==> src/rtl/sync_fifo_pkg.sv <==
// Shared constants and parameter-legality helpers for the sync_fifo family.
// Optional feature macro: SYNC_FIFO_FWFT_EN (first-word-fall-through read mode).
package sync_fifo_pkg;

  localparam int DEF_WIDTH     = 8;
  localparam int DEF_POINTER   = 4;
  localparam int DEF_AFULL_TH  = 12;
  localparam int DEF_AEMPTY_TH = 2;

  function automatic int fifo_depth(input int pointer);
    return 1 << pointer;
  endfunction

  // Pointers carry one extra bit so full and empty are distinguishable.
  function automatic int cnt_width(input int pointer);
    return pointer + 1;
  endfunction

  function automatic bit afull_th_ok(input int th, input int pointer);
    return (th >= 1) && (th <= fifo_depth(pointer));
  endfunction

  function automatic bit aempty_th_ok(input int th, input int pointer);
    return (th >= 0) && (th <= fifo_depth(pointer) - 1);
  endfunction

endpackage

==> src/rtl/sync_fifo_ram.sv <==
// DEPTH x WIDTH storage: one synchronous write port, one asynchronous read port.
module sync_fifo_ram #(
  parameter int WIDTH   = 8,
  parameter int POINTER = 4
) (
  input  logic               clk,
  input  logic               we,
  input  logic [POINTER-1:0] waddr,
  input  logic [WIDTH-1:0]   wdata,
  input  logic [POINTER-1:0] raddr,
  output logic [WIDTH-1:0]   rdata
);

  logic [WIDTH-1:0] mem [1 << POINTER];

  // NOTE: storage has no reset; pointers define validity, and a reset would block RAM inference.
  always_ff @(posedge clk) begin
    if (we) mem[waddr] <= wdata;
  end

  assign rdata = mem[raddr];

endmodule

==> src/rtl/sync_fifo.sv <==
// Single-clock FIFO with occupancy count, programmable thresholds and error pulses.
// Define SYNC_FIFO_FWFT_EN for first-word-fall-through reads.
module sync_fifo
  import sync_fifo_pkg::*;
#(
  parameter int WIDTH     = DEF_WIDTH,
  parameter int POINTER   = DEF_POINTER,
  parameter int AFULL_TH  = DEF_AFULL_TH,
  parameter int AEMPTY_TH = DEF_AEMPTY_TH
) (
  input  logic               clk,
  input  logic               reset_n,
  input  logic [WIDTH-1:0]   data_in,
  input  logic               wr_en,
  input  logic               rd_en,
  output logic [WIDTH-1:0]   data_out,
  output logic               rd_valid,
  output logic               wr_full,
  output logic               rd_empty,
  output logic               almost_full,
  output logic               almost_empty,
  output logic [POINTER:0]   count,
  output logic               overflow,
  output logic               underflow
);

  localparam int CNT_W = cnt_width(POINTER);
  localparam int DEPTH = fifo_depth(POINTER);

  localparam logic [CNT_W-1:0] DEPTH_CNT  = CNT_W'(DEPTH);
  localparam logic [CNT_W-1:0] AFULL_CNT  = CNT_W'(AFULL_TH);
  localparam logic [CNT_W-1:0] AEMPTY_CNT = CNT_W'(AEMPTY_TH);
  localparam logic [CNT_W-1:0] PTR_ONE    = CNT_W'(1);

  if (!afull_th_ok(AFULL_TH, POINTER)) begin : g_bad_afull_th
    $error("sync_fifo: AFULL_TH must lie in 1..DEPTH");
  end
  if (!aempty_th_ok(AEMPTY_TH, POINTER)) begin : g_bad_aempty_th
    $error("sync_fifo: AEMPTY_TH must lie in 0..DEPTH-1");
  end

  logic [CNT_W-1:0] wr_ptr;
  logic [CNT_W-1:0] rd_ptr;
  logic [WIDTH-1:0] rd_data;
  logic             pop_accept;
  logic             wr_accept;

  // Flags decode from registered pointers only, so they never glitch within a cycle.
  assign count        = wr_ptr - rd_ptr;
  assign rd_empty     = (count == '0);
  assign wr_full      = (count == DEPTH_CNT);
  assign almost_full  = (count >= AFULL_CNT);
  assign almost_empty = (count <= AEMPTY_CNT);

  // A pop on a full FIFO frees the slot the write lands in during the same edge.
  assign pop_accept = rd_en && !rd_empty;
  assign wr_accept  = wr_en && (!wr_full || pop_accept);

  sync_fifo_ram #(
    .WIDTH   (WIDTH),
    .POINTER (POINTER)
  ) u_ram (
    .clk   (clk),
    .we    (wr_accept),
    .waddr (wr_ptr[POINTER-1:0]),
    .wdata (data_in),
    .raddr (rd_ptr[POINTER-1:0]),
    .rdata (rd_data)
  );

  // NOTE: sequential state uses non-blocking assignments so every register samples pre-edge values.
  always_ff @(posedge clk or negedge reset_n) begin
    if (!reset_n) begin
      wr_ptr    <= '0;
      rd_ptr    <= '0;
      overflow  <= 1'b0;
      underflow <= 1'b0;
    end else begin
      if (wr_accept)  wr_ptr <= wr_ptr + PTR_ONE;
      if (pop_accept) rd_ptr <= rd_ptr + PTR_ONE;
      overflow  <= wr_en && !wr_accept;
      underflow <= rd_en && !pop_accept;
    end
  end

`ifdef SYNC_FIFO_FWFT_EN
  assign data_out = rd_data;
  assign rd_valid = !rd_empty;
`else
  always_ff @(posedge clk or negedge reset_n) begin
    if (!reset_n) begin
      data_out <= '0;
      rd_valid <= 1'b0;
    end else begin
      rd_valid <= pop_accept;
      if (pop_accept) data_out <= rd_data;
    end
  end
`endif

endmodule

==> config.mk <==
export PLATFORM = ihp-sg13g2
export DESIGN_NAME = sync_fifo
export DESIGN_NICKNAME = d
export VERILOG_FILES = /design/src/rtl/sync_fifo_pkg.sv /design/src/rtl/sync_fifo_ram.sv /design/src/rtl/sync_fifo.sv
export SDC_FILE = /design/constraint.sdc
export NUM_CORES = 1
export LEC_CHECK = 0
export BUFFER_PORTS_ARGS = -buffer_cell sg13g2_buf_2
export CORE_AREA = 20 20 181 184
export DETAILED_ROUTE_END_ITERATION = 12
export DIE_AREA = 0 0 201 204
export PLACE_DENSITY = 0.69
export SLEW_MARGIN = 20
export SYNTH_ARGS = -nofsm -noshare
export SYNTH_HDL_FRONTEND = slang
export SYNTH_SLANG_ARGS = --single-unit
==> constraint.sdc <==
create_clock -name clk -period 1.95 [get_ports clk]
set_clock_uncertainty 0.15 [all_clocks]
set_input_delay 0.2925 -clock clk [delete_from_list [all_inputs] [get_ports clk]]
set_output_delay 0.2925 -clock clk [all_outputs]
set_load 0.1 [all_outputs]
==> impl_metrics.env, run 1 <==
export IMPL_status="complete, but fails checks"
export IMPL_violations="max-fanout violations"
export IMPL_taps=0
export IMPL_setup_worst_path_start="rd_ptr[0]"
export IMPL_gp_congestion=0.461
export IMPL_die_w_um=201
export IMPL_h_tree_depth=5
export IMPL_drc=0
export IMPL_multiInputGateArea_um2=4950
export IMPL_pin_count=32
export IMPL_r2r_end="u_ram.mem[4][6]"
export IMPL_p_sw_share_pct=27.2
export IMPL_ys_ff_latch=149
export IMPL_cp_required_ps=1510
export IMPL_relSlewSlack_pct=80.4
export IMPL_tightest_slew_ps=491
export IMPL_dpl_cell_area_um2=14100
export IMPL_hpwl_um=16200
export IMPL_synth_most_common_cell="dfrbpq_1"
export IMPL_numCtsBuffers=49
export IMPL_switchingPower_mw=4.23
export IMPL_antenna_found_initial=0
export IMPL_maxCapViolCount=0
export IMPL_fin_nets=719
export IMPL_power_internal_mw=11.3
export IMPL_r2r_setup_slack_ps=130
export IMPL_critPathLaunchType="flop"
export IMPL_metal4_wirelength_um=673
export IMPL_totalWireLength_um=23000
export IMPL_cts_sinks=149
export IMPL_drive_gt1_share_pct=14.9
export IMPL_max_stage_delay_ps=180
export IMPL_route_metal3_wl_um=10500
export IMPL_hold_viol_final=0
export IMPL_grt_max_degree=17
export IMPL_seq_area_frac_synth_pct=57.3
export IMPL_slew_violations=0
export IMPL_yosys_area_top_type="dfrbpq_1"
export IMPL_fin_crit_ps=1950
export IMPL_holdWs_ps=38.3
export IMPL_synthDistinctLibCells=28
export IMPL_synth_main_ff_cell="dfrbpq_1"
export IMPL_fmax_ghz=0.514
export IMPL_drt_iter0_markers=193
export IMPL_path_buf_inv=2
export IMPL_path_max_fanout=5
export IMPL_worstSetupEndpoint="almost_empty"
export IMPL_peakVddDrop_uv=9730
export IMPL_seq_power_share_pct=42.9
export IMPL_cp_arrival_ps=1500
export IMPL_path_depth=8
export IMPL_coreArea_um2=25500
export IMPL_grt_setup_unrepaired="yes"
export IMPL_cts_root_buf="buf_8"
export IMPL_synth_area_per_cell_um2=26.7
export IMPL_metal2_length_um=11800
export IMPL_fin_ws_ps=3.81
export IMPL_hold_path_class="input port to flop"
export IMPL_clock_path_buffers=3
export IMPL_p_leak_nw=730
export IMPL_area_delta_synth_final_pct=24.7
export IMPL_regArea_um2=7310
export IMPL_vias_per_cell=5.95
export IMPL_finalCritPeriodShare_pct=99.8
export IMPL_drv_fanout=1
export IMPL_comb_power_share_pct=34.5
export IMPL_clk_pin_slew_ps=30
export IMPL_drtAntennaViolNets=0
export IMPL_worst_path_most_repeated_cell="o21ai_1"
export IMPL_r2r_cells=8
export IMPL_synth_commonest_cells="149 x dfrbpq_1, 136 x mux2_1, 40 x mux4_1"
export IMPL_synth_area_um2=12700
export IMPL_wl_per_cell_um=32.1
export IMPL_cp_slowest_cell="dfrbpq_2"
export IMPL_endpoint_kind="output pin"
export IMPL_yosys_warnings=1
export IMPL_crit_type="flop to output pin"
export IMPL_pre_cts_slack_ps=71.4
export IMPL_critPathTopFamily="compound AO/OA/AOI/OAI gates"
export IMPL_grt_use_total_pct=7.64
export IMPL_port_buffers=31
export IMPL_initial_core_util_pct=49.9
export IMPL_pwr_density_cell_nw_per_um2=977
export IMPL_die_area_um2=41000
export IMPL_rows=42
export IMPL_fill_cells=1186
export IMPL_crit_chain="nor2b_2 > o21ai_1 > a21o_2 > a21oi_2 > o21ai_1 > buf_2 > and3_2 > buf_16"
export IMPL_synth_cells=476
export IMPL_drt_first_pass_iters=4
export IMPL_netlist_area_leader_share_pct=57.3
export IMPL_rr_startpoint="rd_ptr[0]"
export IMPL_clock_latency_ps=370
export IMPL_vias=4263
export IMPL_grt_pass1_wl_um=34900
export IMPL_synthTopCellsByArea="dfrbpq_1 57%, mux2_1 19%, mux4_1 12%"
export IMPL_clkPwrFrac_pct=22.6
export IMPL_die_h_um=204
export IMPL_tritoncts="done"
export IMPL_power_mw=15.5
export IMPL_fin_area_um2=15900
export IMPL_diodes=0
export IMPL_setup_viol=0
export IMPL_grt_overflow=0
export IMPL_grt_pass1_vias=4750
cell type report:
cell class                 instances  share of cell area [%]
sequential                       149                    46.0
multi-input combinational        267                    31.1
clock inverter                    11                   0.377
tie                              128                    5.85
clock buffer                      49                    9.47
timing repair buffer             107                    6.98
inverter                           5                   0.171
through the flow:
step                      utilization, %  instances  TNS, ps
after detailed placement            55.0        638        0
after global routing                62.2        716     -453
after CTS                           61.8        710    -32.2
after floorplan                        -        603     -694
final                               62.2        716        0
after global placement              55.0        638        0
timing repair:
action	CTS	global route
hold endpoints to repair	10	1
pin swaps	5	6
gates resized for setup	8	7
setup buffers	5	5
setup endpoints to repair	4	28
hold buffers	7	1
power groups by stage:
stage	logic (mW)	registers, mW	clock network (mW)
after floorplan	3.79	6.73	0
after global placement	5.14	6.66	0
after detailed placement	5.21	6.71	0
after CTS	5.32	6.66	3.53
after global routing	5.67	6.77	3.67
final	5.36	6.65	3.51
kinds of logic after synthesis:
group | share of synthesized area [%]
multiplexers | 31.4
other | 0.0570
buffers and inverters | 4.03
XOR/XNOR | 2.05
flip-flops | 57.3
AND/OR/NAND/NOR | 4.42
AO/OA/AOI/OAI | 0.755
cell usage in the layout, fill, tap and decap left out, types with 3 or more instances in the layout:
master and n:
and2_1 6, buf_1 57, buf_16 19, buf_2 32
buf_4 3, buf_8 37, dfrbpq_1 145, dfrbpq_2 4
dlygate4sd3_1 8, inv_1 16, mux2_1 136, mux4_1 40
nand2_1 13, nand2_2 4, nand2b_1 4, nand3_1 7
nand4_1 4, nor2_1 11, nor2b_1 4, nor3_1 3
o21ai_1 3, tiehi 128, xnor2_1 14, xor2_1 4
metal layers:
layer,GRT usage (%),vias to the layer above,part of all wire (%)
Metal1,-,2211,-
Metal2,18.2,1967,51
Metal3,12.8,85,46
Metal4,0,0,2.9
Metal5,0,-,0
state kept, by name, indices dropped and copies added (netlist names):
register / cells
data_out: 8
rd_valid: 1
underflow: 1
overflow: 1
rd_ptr: 5
wr_ptr: 5
u_ram.mem: 128
worst min-delay path by stage:
stage               startpoint                to  slack [ps]  depth (start not counted)
CTS                 data_in[0]  u_ram.mem[10][0]         0.1                          2
floorplan            rd_ptr[4]         rd_ptr[4]         120                          1
finish              data_in[6]  u_ram.mem[14][6]          40                          2
global route        data_in[6]  u_ram.mem[14][6]          20                          2
detailed placement   rd_ptr[4]         rd_ptr[4]         130                          1
global placement     rd_ptr[4]         rd_ptr[4]         130                          1
(Power assumes the default switching activity.)
==> run 2: changes to the inputs <==
--- a/config.mk
+++ b/config.mk
@@ -6,11 +6,12 @@
 export NUM_CORES = 1
 export LEC_CHECK = 0
 export BUFFER_PORTS_ARGS = -buffer_cell sg13g2_buf_2
-export CORE_AREA = 20 20 181 184
+export CORE_AREA = 20 20 206 163
 export DETAILED_ROUTE_END_ITERATION = 12
-export DIE_AREA = 0 0 201 204
+export DIE_AREA = 0 0 226 183
 export PLACE_DENSITY = 0.69
 export SLEW_MARGIN = 20
 export SYNTH_ARGS = -nofsm -noshare
 export SYNTH_HDL_FRONTEND = slang
 export SYNTH_SLANG_ARGS = --single-unit
+export TNS_END_PERCENT = 20
==> run 2 against run 1 <==
Net effect:
- the flow finishes with violations (max-fanout violations, negative setup slack)
- final cell count rose by 0.98%
- combinational power grew 2%
- die area is 0.86% higher
- sequential cell count is the same
- sequential power is essentially flat
- critical endpoint unchanged
==> impl_metrics.env, run 2 (synthesis gave the netlist of run 1 again) <==
export IMPL_status="complete, but fails checks"
export IMPL_violations="max-fanout violations, negative setup slack"
export IMPL_setup_worst_path_start="rd_ptr[1]"
export IMPL_cp_arrival_ps=1520
export IMPL_pin_count=32
export IMPL_maxCapViolCount=0
export IMPL_fmax_ghz=0.509
export IMPL_die_h_um=183
export IMPL_clkPwrFrac_pct=22.5
export IMPL_cp_required_ps=1510
export IMPL_seq_power_share_pct=42.5
export IMPL_grt_pass1_wl_um=34900
export IMPL_area_delta_synth_final_pct=25.4
export IMPL_rows=37
export IMPL_drv_fanout=1
export IMPL_route_metal3_wl_um=10900
export IMPL_tritoncts="done"
export IMPL_wl_per_cell_um=31.4
export IMPL_metal4_wirelength_um=245
export IMPL_grt_pass1_vias=4714
export IMPL_reg_top3="u_ram.mem x128, data_out x8"
export IMPL_fin_ws_ps=-13.2
export IMPL_hold_start="data_in[3]"
export IMPL_place_inst=647
export IMPL_slew_violations=0
export IMPL_pwr_density_cell_nw_per_um2=978
export IMPL_numCtsBuffers=49
export IMPL_top_register="u_ram.mem"
export IMPL_hpwl_um=16300
export IMPL_die_area_um2=41400
export IMPL_p_leak_nw=763
export IMPL_fin_nets=726
export IMPL_layout_cells_non_filler=723
export IMPL_crit_type="flop to output pin"
export IMPL_layout_commonest_cell="dfrbpq_1"
export IMPL_grt_setup_unrepaired="yes"
export IMPL_cts_root_buf="buf_8"
export IMPL_metal2_length_um=11600
export IMPL_drc=0
export IMPL_grt_overflow=0
export IMPL_comb_power_share_pct=35.0
export IMPL_drt_first_pass_iters=4
export IMPL_grt_max_degree=17
export IMPL_power_internal_mw=11.3
export IMPL_largest_register_ffs=128
export IMPL_path_max_fanout=4
export IMPL_clk_pin_slew_ps=30
export IMPL_busiest_layer="Metal2"
export IMPL_hold_viol_final=0
export IMPL_final_cell_mix="146 x dfrbpq_1, 136 x mux2_1, 128 x tiehi, 62 x buf_1, 42 x buf_8"
export IMPL_metal4_usage_pct=0
export IMPL_clock_latency_ps=370
export IMPL_finalCritPeriodShare_pct=101
export IMPL_tightest_slew_ps=461
export IMPL_diodes=0
export IMPL_endpoint_kind="output pin"
export IMPL_coreArea_um2=26000
export IMPL_grt_metal3_usage_pct=13.5
export IMPL_vias=4190
export IMPL_setup_tns_ps=-13.2
export IMPL_p_sw_share_pct=27.3
export IMPL_drive_gt1_share_pct=14.2
export IMPL_taps=0
export IMPL_antenna_found_initial=0
export IMPL_drt_iter0_markers=156
export IMPL_setup_viol=1
export IMPL_drtAntennaViolNets=0
export IMPL_critPathLaunchType="flop"
export IMPL_initial_core_util_pct=49.0
export IMPL_cts_sinks=149
export IMPL_peakVddDrop_uv=25400
export IMPL_die_w_um=226
export IMPL_fin_crit_ps=1960
export IMPL_totalWireLength_um=22700
export IMPL_grt_use_total_pct=7.55
export IMPL_switchingPower_mw=4.27
export IMPL_h_tree_depth=5
export IMPL_relSlewSlack_pct=81.6
export IMPL_gp_congestion=0.491
export IMPL_port_buffers=31
export IMPL_vias_per_cell=5.80
export IMPL_clock_path_buffers=3
export IMPL_use_metal2_pct=17.1
export IMPL_rr_startpoint="rd_ptr[0]"
export IMPL_hold_path_class="input port to flop"
[run 2: worst paths after layout]
| path | endpoint | slack [ps] | cells past startpoint |
|---|---|---|---|
| max in group asynchronous | data_out[1] | 930 | 3 |
| worst max-delay path | almost_empty | -10 | 9 |
| worst min-delay path | u_ram.mem[3][3] | 30 | 2 |
| worst min register to register | rd_ptr[4] | 130 | 1 |
| min in group asynchronous | overflow | 360 | 2 |
| worst max register to register | u_ram.mem[6][3] | 80 | 9 |
[run 2: cell type report]
type	instances	area (µm²)
Timing Repair Buffer	114	1220
Sequential cell	149	7300
Clock inverter	11	59.9
Multi-Input combinational cell	267	4930
Fill cell	1179	10000
Inverter	5	27.2
Clock buffer	49	1500
Tie cell	128	929
[run 2: metrics by stage]
stage | utilization (%) | instance area, µm² | hold WS [ps] | setup WS [ps] | total power, mW
finish | 61.5 | 16000 | 27.1 | -13.2 | 15.6
global route | 61.5 | 16000 | 12.7 | -118 | 16.2
CTS | 61.3 | 15900 | 18.1 | -17.2 | 15.6
detailed placement | 54.4 | 14100 | 129 | 147 | 11.9
global placement | 54.4 | 14100 | 127 | 177 | 11.8
floorplan | - | 13700 | 116 | -473 | 10.5
[run 2: power groups by stage]
stage | Sequential, mW | Clock, mW | Combinational (mW)
floorplan | 6.73 | 0 | 3.79
global placement | 6.62 | 0 | 5.20
detailed placement | 6.68 | 0 | 5.25
CTS | 6.64 | 3.53 | 5.43
global route | 6.74 | 3.69 | 5.75
finish | 6.63 | 3.51 | 5.47
[run 2: layer usage]
| layer | part of all wire [%] | up-vias |
|---|---|---|
| Metal4 | 1.1 | 0 |
| Metal2 | 51 | 1913 |
| Metal5 | 0 | - |
| Metal3 | 48 | 46 |
| Metal1 | - | 2231 |
[run 2: what timing repair did]
action / CTS / global route
pin swaps: 6 / 5
endpoints found under the hold margin: 10 / 0
hold buffers: 8 / 0
endpoints found under the setup margin: 4 / 5
setup buffers: 8 / 0
resized for setup: 11 / 5
[run 2: critical path, cell delays in order, from the launching register on]
cell	delay (ps)
dfrbpq_2	190
buf_8	70
nand2b_1	90
o21ai_1	60
a21o_2	170
a21oi_2	80
o21ai_1	130
buf_1	110
and3_2	160
buf_16	100
==> run 3: changes to the inputs <==
==> constraint.sdc (replaced) <==
create_clock -name clk -period 2.5 [get_ports clk]
set_clock_uncertainty 0.15 [all_clocks]
set_input_delay 0.375 -clock clk [delete_from_list [all_inputs] [get_ports clk]]
set_output_delay 0.375 -clock clk [all_outputs]
set_load 0.1 [all_outputs]
==> run 3 against run 2 <==
Net effect:
- the run ends with max-fanout violations unresolved
- sequential cell count unchanged
- non-clock buffer count is 33 lower
- worst setup slack improved by 240 ps
- register-to-register slack better by 360 ps
- critical path depth down 2
- routed wire length increased by 0.72%
==> impl_metrics.env, run 3 (synthesis gave the netlist of run 1 again) <==
export IMPL_grt_pass1_wl_um=34800
export IMPL_min_path_cells=2
export IMPL_rows=37
export IMPL_final_util_pct=59.2
export IMPL_wl_per_cell_um=33.2
export IMPL_postCtsSetupBuffers=0
export IMPL_path_max_fanout=7
export IMPL_diodes=0
export IMPL_violations="max-fanout violations"
export IMPL_dpl_cell_area_um2=13800
export IMPL_fin_crit_ps=2270
export IMPL_layout_cells_non_filler=690
export IMPL_numCtsBuffers=49
export IMPL_crit_chain="nor2b_2 > o21ai_1 > a21o_1 > a21oi_1 > o21ai_1 > and3_1 > buf_2"
export IMPL_status="complete, but fails checks"
export IMPL_vias=4147
export IMPL_hold_viol_final=0
export IMPL_ctsHoldBuffers=0
export IMPL_drt_first_pass_iters=4
export IMPL_fmax_ghz=0.440
export IMPL_r2r_cells=6
export IMPL_cp_arrival_ps=1750
export IMPL_top_register="u_ram.mem"
export IMPL_peakVddDrop_uv=20300
export IMPL_path_buf_inv=1
export IMPL_area_delta_synth_final_pct=20.9
export IMPL_cts_root_buf="buf_8"
export IMPL_fin_nets=693
export IMPL_endpoint_kind="output pin"
export IMPL_h_tree_depth=5
export IMPL_critPathTopFamily="compound AO/OA/AOI/OAI gates"
export IMPL_totalWireLength_um=22900
export IMPL_critPathLaunchType="flop"
export IMPL_tightest_slew_ps=782
export IMPL_pwr_density_cell_nw_per_um2=759
export IMPL_grt_use_total_pct=7.56
export IMPL_maxCapViolCount=0
export IMPL_max_stage_delay_ps=270
export IMPL_p_leak_nw=781
export IMPL_grt_overflow=0
export IMPL_coreArea_um2=26000
export IMPL_fin_ws_ps=228
export IMPL_drt_iter0_markers=267
export IMPL_die_h_um=183
export IMPL_path_depth=7
export IMPL_post_cts_resized=0
export IMPL_grt_max_degree=17
export IMPL_grt_pass1_vias=4582
export IMPL_cp_slowest_cell="dfrbpq_1"
export IMPL_hpwl_um=16100
export IMPL_clk_pin_slew_ps=30
export IMPL_slew_violations=0
export IMPL_drc=0
export IMPL_die_w_um=226
export IMPL_antenna_found_initial=0
export IMPL_hold_path_class="input port to flop"
export IMPL_grt_setup_unrepaired="no"
export IMPL_reg_top3="u_ram.mem x128, data_out x8"
export IMPL_place_inst=630
export IMPL_largest_register_ffs=128
export IMPL_drtAntennaViolNets=0
export IMPL_cp_required_ps=1980
export IMPL_taps=0
export IMPL_port_buffers=31
export IMPL_crit_type="flop to output pin"
export IMPL_finalCritPeriodShare_pct=90.9
export IMPL_relSlewSlack_pct=68.8
export IMPL_pin_count=32
export IMPL_tritoncts="done"
export IMPL_initial_core_util_pct=49.0
export IMPL_clock_latency_ps=370
export IMPL_drive_gt1_share_pct=13.0
export IMPL_clock_path_buffers=3
export IMPL_setup_tns_ps=0
export IMPL_die_area_um2=41400
export IMPL_layout_commonest_cell="dfrbpq_1"
export IMPL_final_cell_mix="148 x dfrbpq_1, 136 x mux2_1, 128 x tiehi, 44 x buf_1, 40 x mux4_1"
export IMPL_pre_cts_slack_ps=428
export IMPL_setup_viol=0
export IMPL_worst_path_most_repeated_cell="o21ai_1"
export IMPL_vias_per_cell=6.01
export IMPL_drv_fanout=1
export IMPL_gp_congestion=0.497
export IMPL_cts_sinks=149
export IMPL_fin_area_um2=15400
[run 3: cell types whose count changed in the layout (fill, tap and decap cells not counted), moves of 2 or more]
cell,change
buf_1,-18
buf_8,-9
dlygate4sd3_1,-8
buf_2,+5
buf_16,-3
dfrbpq_1,+2
dfrbpq_2,-2
[run 3: worst register-to-register path: stages (launching register included)]
cell	delay [ps]
dfrbpq_1	210
xnor2_1	180
or4_1	140
a21o_2	150
and2_1	170
nand4_1	670
mux2_1	270
[run 3: final cells by class]
class,instances,area (µm²)
Multi-Input combinational cell,267,4920
Inverter,5,27.2
Fill cell,1238,10600
Clock buffer,49,1500
Tie cell,128,929
Sequential cell,149,7300
Clock inverter,11,59.9
Timing Repair Buffer,81,655
[run 3: power breakdown]
part,switching (mW),internal [mW]
Sequential,0.442,4.78
Combinational,1.94,1.78
Clock,0.840,1.91
[run 3: worst paths after layout]
check                      startpoint                to  slack, ps
setup reg to reg            rd_ptr[4]  u_ram.mem[14][6]        440
hold / removal                  rd_en         underflow         30
setup / recovery            wr_ptr[0]      almost_empty        230
max in group asynchronous     reset_n       data_out[6]       1550
hold reg to reg             wr_ptr[4]         wr_ptr[4]        140
min in group asynchronous     reset_n         underflow         80
[run 3: stage by stage]
stage,hold slack (ps),total power [mW]
floorplan,116,8.24
global placement,130,8.87
detailed placement,131,8.96
CTS,14.4,11.7
global route,11.1,12.1
finish,33.2,11.7
[run 3: metal layers]
metal / track usage (%) / routed length [µm]
Metal2: 17.9 / 11700
Metal3: 12.8 / 10700
Metal4: 0.0642 / 410
Metal5: 0 / 0
